## config.mk

```make
export PLATFORM = ihp-sg13g2
export DESIGN_NAME = mem_access_seq
export DESIGN_NICKNAME = d
export VERILOG_FILES = /design/src/rtl/mem_access_seq.sv
export SDC_FILE = /design/constraint.sdc
export NUM_CORES = 1
export LEC_CHECK = 0
export ABC_AREA = 1
export BUFFER_PORTS_ARGS = -buffer_cell sg13g2_buf_2
export CELL_PAD_IN_SITES_DETAIL_PLACEMENT = 1
export CELL_PAD_IN_SITES_GLOBAL_PLACEMENT = 1
export CORE_ASPECT_RATIO = 0.9
export CORE_MARGIN = 30
export CORE_UTILIZATION = 40
export CTS_CLUSTER_DIAMETER = 30
export DETAILED_ROUTE_END_ITERATION = 8
export PLACE_DENSITY_LB_ADDON = 0.1
export RECOVER_POWER = 50
export SYNTH_ARGS = -nofsm -noshare
export SYNTH_HDL_FRONTEND = slang
export SYNTH_SLANG_ARGS = --single-unit
export TNS_END_PERCENT = 20
```

## constraint.sdc

```tcl
create_clock -name CLK -period 3.75 [get_ports CLK]
set_input_delay 0.75 -clock CLK [delete_from_list [all_inputs] [get_ports CLK]]
set_output_delay 0.75 -clock CLK [all_outputs]
set_load 0.005 [all_outputs]
```

## src/rtl/mem_access_seq.sv

```systemverilog
// Byte-serial load/store sequencer: splits 8/16-bit requests into single-byte memory cycles
// and reassembles load results into a 16-bit response.
module mem_access_seq #(
    parameter bit BIG_ENDIAN = 1'b0
) (
    input  logic        CLK,
    input  logic        RESET,
    input  logic        req_valid,
    output logic        req_ready,
    input  logic        req_write,
    input  logic        req_wide,
    input  logic [7:0]  req_addr,
    input  logic [15:0] req_wdata,
    output logic [7:0]  mem_addr,
    output logic [7:0]  mem_wdata,
    output logic        mem_we,
    input  logic [7:0]  mem_rdata,
    output logic        resp_valid,
    output logic [15:0] resp_rdata
);

    typedef enum logic [1:0] {IDLE, BYTE0, BYTE1, DONE} state_t;

    state_t      r_state;
    state_t      w_next_state;
    logic        r_write;
    logic        r_wide;
    logic [7:0]  r_addr;
    logic [15:0] r_wdata;
    logic [7:0]  r_last_addr;
    logic [7:0]  r_last_wdata;
    logic [7:0]  r_lo;
    logic [15:0] r_resp_rdata;

    logic        w_accept;
    logic [7:0]  w_addr_next;
    logic [7:0]  w_byte0_addr;
    logic [7:0]  w_byte1_addr;

    assign w_accept    = req_valid && (r_state == IDLE);
    assign w_addr_next = r_addr + 8'd1;
    // BYTE0 always carries the low data byte, BYTE1 the high byte; only the address differs.
    assign w_byte0_addr = (BIG_ENDIAN && r_wide) ? w_addr_next : r_addr;
    assign w_byte1_addr = BIG_ENDIAN ? r_addr : w_addr_next;

    always_ff @(posedge CLK or posedge RESET) begin
        if (RESET) begin
            r_state <= IDLE;
        end else begin
            r_state <= w_next_state;
        end
    end

    always_comb begin
        w_next_state = r_state;
        unique case (r_state)
            IDLE:    if (req_valid) w_next_state = BYTE0;
            BYTE0:   w_next_state = r_wide ? BYTE1 : DONE;
            BYTE1:   w_next_state = DONE;
            DONE:    w_next_state = IDLE;
            default: w_next_state = IDLE;
        endcase
    end

    always_comb begin
        req_ready  = 1'b0;
        mem_we     = 1'b0;
        resp_valid = 1'b0;
        mem_addr   = r_last_addr;
        mem_wdata  = r_last_wdata;
        unique case (r_state)
            IDLE: req_ready = 1'b1;
            BYTE0: begin
                mem_we    = r_write;
                mem_addr  = w_byte0_addr;
                mem_wdata = r_wdata[7:0];
            end
            BYTE1: begin
                mem_we    = r_write;
                mem_addr  = w_byte1_addr;
                mem_wdata = r_wdata[15:8];
            end
            DONE:    resp_valid = 1'b1;
            default: req_ready = 1'b0;
        endcase
    end

    always_ff @(posedge CLK or posedge RESET) begin
        if (RESET) begin
            r_write      <= 1'b0;
            r_wide       <= 1'b0;
            r_addr       <= 8'h00;
            r_wdata      <= 16'h0000;
            r_last_addr  <= 8'h00;
            r_last_wdata <= 8'h00;
            r_lo         <= 8'h00;
            r_resp_rdata <= 16'h0000;
        end else begin
            if (w_accept) begin
                r_write <= req_write;
                r_wide  <= req_wide;
                r_addr  <= req_addr;
                r_wdata <= req_wdata;
            end
            if (r_state == BYTE0 || r_state == BYTE1) begin
                r_last_addr  <= mem_addr;
                r_last_wdata <= mem_wdata;
            end
            // The visible result only changes when a load completes.
            if (r_state == BYTE0 && !r_write) begin
                if (r_wide) begin
                    r_lo <= mem_rdata;
                end else begin
                    r_resp_rdata <= {8'h00, mem_rdata};
                end
            end
            if (r_state == BYTE1 && !r_write) begin
                r_resp_rdata <= {mem_rdata, r_lo};
            end
        end
    end

    assign resp_rdata = r_resp_rdata;

endmodule
```

==> results.ini, run 1 <==
[flow_run]
max_cap_violations=0

[global_route]
grt.total_usage_pct=5.169
antenna_found_initial=0
grt_use_metal2_pct=12.79
gr-max-usage-layer=Metal2
overflow=0
grt_pass1_wl_um=17620
grt_pass1_vias=2568
grtUsagemetal4_pct=0
use_metal3_pct=8.386
grt_start_max_net_pins=17

[yosys]
synth-simple-area-share_pct=12.53
synth_xor_area_share_pct=0.5391
yosys.area.top_type=dfrbpq_1
ys_seq_area_share_pct=61.86
synth_comb_area_leader=compound AO/OA/AOI/OAI gates
yosys-top-cells-area=dfrbpq_1 (62%), mux2_1 (6.4%), o21ai_1 (5.9%)
synth_cells=293
ys_ff_latch=68
synthesis.area_um2=5385
ys_types=20
syn_area_per_cell_um2=18.38
synth_top_area_share_pct=61.86
synth_compound_area_share_pct=12.80
synth_mux_area_share_pct=6.402
ys_warn_count=1
synth.net_count=330

[route]
drc=0
first_iter_violations=73
avgRoutedWirePerCell_um=28.49
routed_wl_um=11570
dr.pass1.iters=4
drtAntennaViolNets=0
drt-vias-per-instance=5.665
vias=2300

[finish]
layout.cells.non_filler=406
nets=433
fill_cells=905
stdcell_area_um2=6526
layout-drive-gt1-share_pct=22.17
n_antenna_cell=0
synthToLayoutAreaGrowth_pct=21.19

[cts]
cts.root.buffer_cell=buf_4
ctsHoldBuffers=0
cts_buffers=17
cts_buffer_depth=2
cts_tree=built
htreeDepth=4
ctsResizeCount=0
path_clk_slew_ps=30
cts_setup_buffers=0
clkLatencyLatePin_ps=330
cts_sinks=68

[run_status]
outcome=finished with violations
violations=fanout limit

[timing]
worst_pin_slew_ps=295.4
setup_tns_ps=0
drv_slew=0
drv_fanout=1
min_period_over_period_pct=71.22
rsz0062_at_grt=false
setup_viol=0
relSlewSlack_pct=88.22
hold_violations=0
fmax_mhz=374.4
finClkSkew_ps=3.044
period_needed_ps=2671

[pwr]
pwr-share-seq_pct=53.1
p_switching_w=0.0007740
switching_share_pct=26.20
powerDensity_nw_per_um2=452.7
p_leak_nw=429.1
power_frac_clock_pct=18.2
p_comb_share_pct=28.7
p_int_w=0.002180
ir_worst_vdd_mv=3.834

[worst_setup_path]
start_kind=flop
end_kind=primary output
max_stage_delay_ps=270
cp.arrival_ps=1920
path_class=reg2out
cp_slowest_cell=dfrbpq_1
required_ps=3000
worstPathMaxFanout=8
crit_chain=inv_1, nor2_1, nor2_1, inv_1, buf_1, buf_1, buf_1, o21ai_1, buf_2
crit_top_cell=buf_1

[placed_design]
io_buffers=71
dpl.hpwl_um=9102
place_inst=377
gp_congestion=0.5054
placed_area_um2=6087

[floorplanning]
row_count=29
io_pins=72
coreArea_um2=13360
die_area_um2=31010
initial_utilization_pct=40.29
well_tap_count=0
die_h_um=170.1
chipWidth_um=182.3

[worst_hold_path]
holdCritPathClass=reg2reg

metal layers:
layer / wire length, µm / vias to the layer above
Metal5: 0 / -
Metal4: 53 / 0
Metal3: 5295 / 8
Metal2: 6219 / 1046
Metal1: - / 1246
critical path, delay by kind of cell (launching register included):
kind,cells,cell delay (ps)
flip-flops,1,270
buffers and inverters,6,790
AND/OR/NAND/NOR,2,430
AO/OA/AOI/OAI,1,100
cell type report:
class                   count  area (µm²)  area share [%]
clock buffers              17       391.9           6.005
multi-input cells         179        1724           26.41
flip-flops and latches     68        3331           51.04
clock inverters            12       65.32           1.001
inverters                  32       176.0           2.697
repair buffers             98       838.3           12.84
cells in the final DEF (no fill, tap or decap):
cell type | netlist | layout
buf_1 | 10 | 28
a22oi_1 | 10 | 10
nand3_1 | 9 | 9
buf_4 | 0 | 1
nor2_1 | 22 | 24
buf_8 | 2 | 16
dfrbpq_1 | 68 | 68
mux2_1 | 19 | 19
inv_1 | 30 | 43
nor2b_2 | 2 | 2
nand2_1 | 36 | 36
nand2b_1 | 1 | 1
nor3_1 | 3 | 4
nor2b_1 | 8 | 8
o21ai_1 | 35 | 35
xnor2_1 | 2 | 2
a21oi_1 | 29 | 29
buf_2 | 2 | 70
inv_2 | 2 | 1
power groups by stage:
stage / Clock, W / Sequential (W) / Combinational (W)
3_5_place_dp: 0 / 0.00158 / 0.000878
3_3_place_gp: 0 / 0.00158 / 0.000857
4_1_cts: 0.000548 / 0.00157 / 0.000886
5_1_grt: 0.000577 / 0.00159 / 0.000977
2_1_floorplan: 0 / 0.00155 / 0.000529
6_report: 0.000539 / 0.00157 / 0.000848
through the flow:
stage	hold slack, ps	total power, W	setup WS (ps)	utilization, %
CTS	291.5	0.003008	1242	48.97
detailed placement	280.5	0.002459	1614	45.55
global route	308.6	0.003145	829.1	48.83
finish	291.4	0.002955	1079	48.83
global placement	276.1	0.002434	1713	45.55
floorplan	265.8	0.002080	1604	-
Yosys cell counts:
master,count
dfrbpq_1,68
nand2_1,36
o21ai_1,35
inv_1,30
a21oi_1,29
nor2_1,22
mux2_1,19
a22oi_1,10
buf_1,10
nand3_1,9
nor2b_1,8
nor3_1,3
buf_2,2
buf_8,2
inv_2,2
nor2_2,2
nor2b_2,2
xnor2_1,2
nand2b_1,1
nor3_2,1
cell families (layout without fill, tap and decap cells):
logic type,after synthesis,count (layout)
AOI/OAI and AO/OA,74,74
xor gates and xnor gates,2,2
buffers and inverters,46,159
DFF,68,68
muxes,19,19
and+or+nand+nor,84,84
state kept, by name (all words and copies together) (netlist names):
| name | count |
|---|---|
| resp_rdata | 16 |
| r_last_wdata | 8 |
| r_last_addr | 8 |
| r_addr | 8 |
| r_wdata | 16 |
| r_wide | 1 |
| r_state | 2 |
| r_lo | 8 |
| r_write | 1 |
final timing paths:
check                                             from                         to  slack, ps  cells after the start
min in group asynchronous                        RESET        r_lo[6]$_DFFE_PP0P_        740                      2
worst min register to register     r_lo[3]$_DFFE_PP0P_        r_lo[3]$_DFFE_PP0P_        290                      2
max in group asynchronous                        RESET     r_wdata[2]$_DFFE_PP0P_       2290                      5
worst max-delay path            r_state[0]$_DFFE_PP0P_               mem_wdata[4]       1080                      9
worst min-delay path               r_lo[3]$_DFFE_PP0P_        r_lo[3]$_DFFE_PP0P_        290                      2
worst max register to register  r_state[0]$_DFFE_PP0P_  resp_rdata[3]$_DFFE_PP0P_       2030                      8
(Power assumes the default switching activity.)
==> inputs of run 2 (changes only) <==
- ABC_AREA: 1 -> 0
- clock period: 3.75 -> 2.5 ns (I/O delays scaled with it)
==> results.ini, run 2 <==
[route]
avgRoutedWirePerCell_um=29.04  ; +1.9%
first_iter_violations=97  ; +33%
dr.pass1.iters=4  ; unchanged
drt-vias-per-instance=5.823  ; +2.8%
vias=2271  ; -1.3%
routed_wl_um=11320  ; -2.1%
drtAntennaViolNets=0  ; unchanged
drc=0  ; unchanged

[floorplanning]
coreArea_um2=14320  ; +7.1%
die_area_um2=32460  ; +4.7%
io_pins=72  ; unchanged
row_count=30  ; +3.4%
chipWidth_um=186.6  ; +2.4%
initial_utilization_pct=40.30  ; about the same
die_h_um=173.9  ; +2.3%
well_tap_count=0  ; unchanged

[timing]
finClkSkew_ps=2.998  ; -0.04560 ps
whs_ps=294.4  ; +3.052 ps
relSlewSlack_pct=84.20  ; -4.0 points
setup_tns_ps=0  ; unchanged
setup_viol=0  ; unchanged
min_period_over_period_pct=79.83
period_needed_ps=1996
fmax_mhz=501.1
worst_pin_slew_ps=396.1  ; +100.7 ps
hold_violations=0  ; unchanged
drv_fanout=1  ; unchanged
drv_slew=0  ; unchanged
rsz0062_at_grt=false
fin_ws_ps=504.2  ; -575.0 ps

[pwr]
p_leak_nw=477.1  ; +11%
powerDensity_nw_per_um2=685.3  ; +51%
ir_worst_vdd_mv=5.823  ; +52%

[yosys]
ys_seq_area_share_pct=57.74  ; -4.1 points
syn_area_per_cell_um2=21.06  ; +15%
ys_types=29  ; +45%
yosysMostFrequentCell=dfrbpq_1
synth_top_area_share_pct=57.74  ; -4.1 points
yosys.area.top_type=dfrbpq_1
ys_ff_latch=68  ; unchanged
ys_warn_count=1  ; unchanged
synthesis.area_um2=5770  ; +7.1%
yosys-top-cells-area=dfrbpq_1 (58%), mux2_1 (19%), a21oi_1 (4.6%)
synth_cells=274  ; -6.5%
synth_top_flop_cell=dfrbpq_1
synth.net_count=311  ; -5.8%
synth_common_cells=dfrbpq_1 (68), mux2_1 (59), a21oi_1 (29)

[finish]
multiInputGateArea_um2=2181  ; +27%
nets=417  ; -3.7%
fill_cells=931  ; +2.9%
seq_area_um2=3331  ; unchanged
layout-drive-gt1-share_pct=20.00  ; -2.2 points
synthToLayoutAreaGrowth_pct=19.09
n_antenna_cell=0  ; unchanged
layout.cells.non_filler=390  ; -3.9%
final_cell_mix=dfrbpq_1 (68), mux2_1 (59), buf_2 (57), buf_1 (44), a21oi_1 (29)
final_common_cell=dfrbpq_1

[global_route]
overflow=0  ; unchanged
grt_start_max_net_pins=17  ; unchanged
grt_pass1_wl_um=17440  ; -1.0%
grt.total_usage_pct=4.858  ; -0.31 points
antenna_found_initial=0  ; unchanged
grt_pass1_vias=2614  ; +1.8%

[cts]
cts_buffers=17  ; unchanged
cts.root.buffer_cell=buf_4
path_clk_slew_ps=30  ; about the same
cts_setup_buffers=0  ; unchanged
ctsHoldBuffers=0  ; unchanged
cts_buffer_depth=2  ; unchanged
htreeDepth=4  ; unchanged
cts_tree=built
cts_sinks=68  ; unchanged
ctsResizeCount=0  ; unchanged
clkLatencyLatePin_ps=330  ; about the same

[worst_setup_path]
start_kind=flop
ff2ff_path_depth=7  ; -1
end_kind=primary output
worstPathMaxFanout=8  ; unchanged
cp.arrival_ps=1500  ; -420 ps
path_class=reg2out
required_ps=2000  ; -1000 ps

[placed_design]
place_inst=361  ; -4.2%
pre_cts_slack_ps=809.0  ; -804.6 ps
dpl.hpwl_um=9005  ; -1.1%
io_buffers=71  ; unchanged
gp_congestion=0.5134  ; +1.6%

[worst_hold_path]
whs_path_depth=2  ; unchanged
holdCritPathClass=reg2reg

[run_status]
outcome=finished with violations
violations=fanout limit

[flow_run]
max_cap_violations=0  ; unchanged

run 2: changes by cell type after synthesis, sizes merged, moves of 10 or more:
cell,before,now
a22oi,10,0
inv,32,12
mux2,19,59
nand2,36,16
nand2b,1,11
nor2,24,14
o21ai,35,22
run 2: cell families (layout without fill, tap and decap cells):
logic type	count (synthesis)	in the layout	synth area share, %
compound gates	54	54	8.711
xor+xnor	4	4	1.006
buf+inv	26	142	4.277
flops	68	68	57.74
mux	59	59	18.55
simple gates	63	63	9.717
run 2: worst paths after layout:
check	from	to	slack, ps
max	r_state[1]$_DFFE_PP0P_	mem_wdata[2]	500
max reg2reg	r_state[0]$_DFFE_PP0P_	resp_rdata[0]$_DFFE_PP0P_	910
min reg2reg	r_last_addr[4]$_DFFE_PP0P_	r_last_addr[4]$_DFFE_PP0P_	290
min	r_last_addr[4]$_DFFE_PP0P_	r_last_addr[4]$_DFFE_PP0P_	290
max in group asynchronous	RESET	r_addr[4]$_DFFE_PP0P_	1400
min in group asynchronous	RESET	r_wdata[15]$_DFFE_PP0P_	580
run 2: power breakdown:
part | internal (W) | switching, W
clock | 0.000496 | 0.000316
combinational | 0.000782 | 0.000685
sequential | 0.00223 | 0.000202
total | 0.00351 | 0.00120
run 2: final cells by class:
class	count	area share, %
flip-flops and latches	68	48.48
multi-input cells	180	31.74
repair buffers	101	12.17
clock buffers	17	5.704
clock inverters	12	0.9506
inverters	12	0.9506
run 2: layer usage:
layer | track usage [%] | routed length (µm)
Metal2 | 11.99 | 6253
Metal3 | 7.825 | 5036
Metal4 | 0 | 35
Metal5 | 0 | 0
run 2: worst max-delay path: stages, from the launching register on:
cell	delay [ps]
dfrbpq_1	190
buf_1	150
buf_1	210
buf_1	200
mux2_1	190
nor2_1	80
a21oi_1	50
buf_2	100
run 2: stage by stage:
stage          area, µm²  utilization [%]  total power (W)
6_report            6871            48.00         0.004709
3_5_place_dp        6452            45.07         0.004000
2_1_floorplan       5770                -         0.003449
5_1_grt             6871            48.00         0.005019
4_1_cts             6909            48.26         0.004831
3_3_place_gp        6452            45.07         0.003970
==> inputs of run 3 (changes only) <==
- ABC_AREA: 0 -> 1
- CORE_UTILIZATION: 40 -> 39
- clock period: 2.5 -> 1.65 ns (I/O delays scaled with it)
==> results.ini, run 3 (synthesis gave the netlist of run 1 again) <==
[global_route]
grt_pass1_wl_um=17680  ; +1.4%
grt_use_metal2_pct=12.14  ; +0.15 points
antenna_found_initial=0  ; unchanged
gr-max-usage-layer=Metal2
grtUsagemetal4_pct=0  ; unchanged
grt.total_usage_pct=5.119  ; +0.26 points
use_metal3_pct=8.693  ; +0.87 points
overflow=0  ; unchanged
grt_start_max_net_pins=17  ; unchanged
grt_pass1_vias=2626  ; +0.46%

[cts]
path_clk_slew_ps=30  ; about the same
cts_buffers=17  ; unchanged
clkLatencyLatePin_ps=330  ; about the same
htreeDepth=4  ; unchanged
cts_sinks=68  ; unchanged
cts.root.buffer_cell=buf_4
cts_buffer_depth=2  ; unchanged
ctsHoldBuffers=0  ; unchanged
cts_tree=built

[route]
wl_metal4_um=44  ; +26%
vias=2370  ; +4.4%
routed_wl_um=11730  ; +3.6%
drtAntennaViolNets=0  ; unchanged
wl_metal2_um=6138  ; -1.8%
wl_metal3_um=5545  ; +10%
drt-vias-per-instance=5.590  ; -4.0%
drc=0  ; unchanged
dr.pass1.iters=4  ; unchanged
first_iter_violations=68  ; -30%
avgRoutedWirePerCell_um=27.66  ; -4.7%

[timing]
finClkSkew_ps=2.683  ; -0.3146 ps
whs_ps=180.2  ; -114.3 ps
hold_violations=0  ; unchanged
worst_pin_slew_ps=236.2  ; -160.0 ps
relSlewSlack_pct=90.58  ; +6.4 points
period_needed_ps=1610
fmax_mhz=621.3
min_period_over_period_pct=97.55
drv_slew=0  ; unchanged
rsz0062_at_grt=true
drv_fanout=1  ; unchanged
setup_viol=0  ; unchanged

[placed_design]
io_buffers=71  ; unchanged
gp_congestion=0.5299  ; +3.2%
dpl.hpwl_um=9216  ; +2.3%

[pwr]
powerDensity_nw_per_um2=1022  ; +49%
ir_worst_vdd_mv=8.924  ; +53%
power_w=0.006853  ; +46%
p_leak_nw=429.5  ; -10%

[finish]
nets=451  ; +8.2%
final_cell_mix=buf_2 (72), dfrbpq_1 (65), buf_1 (44), inv_1 (39), o21ai_1 (35)
synthToLayoutAreaGrowth_pct=24.53
n_antenna_cell=0  ; unchanged
layout-drive-gt1-share_pct=25.00  ; +5.0 points
final_common_cell=buf_2

[worst_setup_path]
start_kind=flop
required_ps=1320  ; -680 ps
end_kind=primary output
ff2ff_path_depth=7  ; unchanged
path_class=reg2out
cp.arrival_ps=1280  ; -220 ps
worstPathMaxFanout=4  ; -4

[worst_hold_path]
holdCritPathClass=in2reg
whs_path_depth=3  ; +1

[run_status]
outcome=finished with violations
violations=fanout limit

[floorplanning]
initial_utilization_pct=39.82  ; -0.48 points
chipWidth_um=183.9  ; -1.5%
die_area_um2=31530  ; -2.9%
die_h_um=171.5  ; -1.4%
io_pins=72  ; unchanged
row_count=29  ; -3.3%
well_tap_count=0  ; unchanged
coreArea_um2=13520  ; -5.5%

[flow_run]
max_cap_violations=0  ; unchanged

[run 3: cell count changes in the layout (fill, tap and decap cells not counted), moves of 6 or more]
cell	delta
nand2_1	+17
o21ai_1	+13
buf_2	+15
inv_1	+15
nand2b_1	-9
nand3_1	+6
mux2_1	-40
a22oi_1	+10
nor2_1	+9
[run 3: layout make-up]
type | count | area [µm²]
inverter | 32 | 183.3
fill | 921 | 6817
clock buffer | 17 | 391.9
multi-input combinational | 179 | 1756
timing repair buffer | 116 | 972.5
clock inverter | 12 | 65.32
sequential | 68 | 3337
[run 3: path summary, 6_finish.rpt]
check                                  startpoint                   endpoint  slack (ps)
setup / recovery            r_addr[1]$_DFFE_PP0P_                mem_addr[7]          40
hold / removal                        req_addr[5]      r_addr[5]$_DFFE_PP0P_         180
setup reg to reg           r_state[1]$_DFFE_PP0P_  resp_rdata[6]$_DFFE_PP0P_         420
hold reg to reg               r_lo[1]$_DFFE_PP0P_        r_lo[1]$_DFFE_PP0P_         290
max in group asynchronous                   RESET        r_lo[3]$_DFFE_PP0P_         840
min in group asynchronous                   RESET        r_lo[4]$_DFFE_PP0P_         270
[run 3: worst max-delay path, stage by stage, from the launching register on]
cell,delay (ps)
dfrbpq_2,210
nand2_2,60
nor3_2,110
nand3_1,140
nor2b_2,110
nand2_2,70
nand2_2,40
nand3_1,90
nand2_1,50
buf_2,80
[run 3: what timing repair did]
| item | CTS | global route |
|---|---|---|
| setup buffers | 3 | 8 |
| pin swaps | 1 | 4 |
| setup endpoints to repair | 14 | 16 |
| gates resized for setup | 7 | 7 |
[run 3: where the power goes]
group / internal, W / switching [W]
Clock: 0.000751 / 0.000466
Sequential: 0.00333 / 0.000245
Combinational: 0.000947 / 0.00111
Total: 0.00503 / 0.00182
[run 3: through the flow]
| step | cell area [µm²] | utilization, % | instances | worst slack [ps] | setup TNS (ps) |
|---|---|---|---|---|---|
| finish | 6706 | 49.59 | 424 | 40.38 | 0 |
| global route | 6706 | 49.59 | 424 | -78.99 | -293.3 |
| CTS | 6639 | 49.09 | 416 | -17.92 | -17.92 |
| detailed placement | 6140 | 45.40 | 384 | 217.2 | 0 |
| global placement | 6140 | 45.40 | 384 | 229.4 | 0 |
| floorplan | 5387 | - | 293 | 486.0 | 0 |
[run 3: per-layer routing]
layer   up-vias  share of wire [%]
Metal5        -                  0
Metal4        0               0.38
Metal3       11                 47
Metal2     1074                 52
Metal1     1285                  -
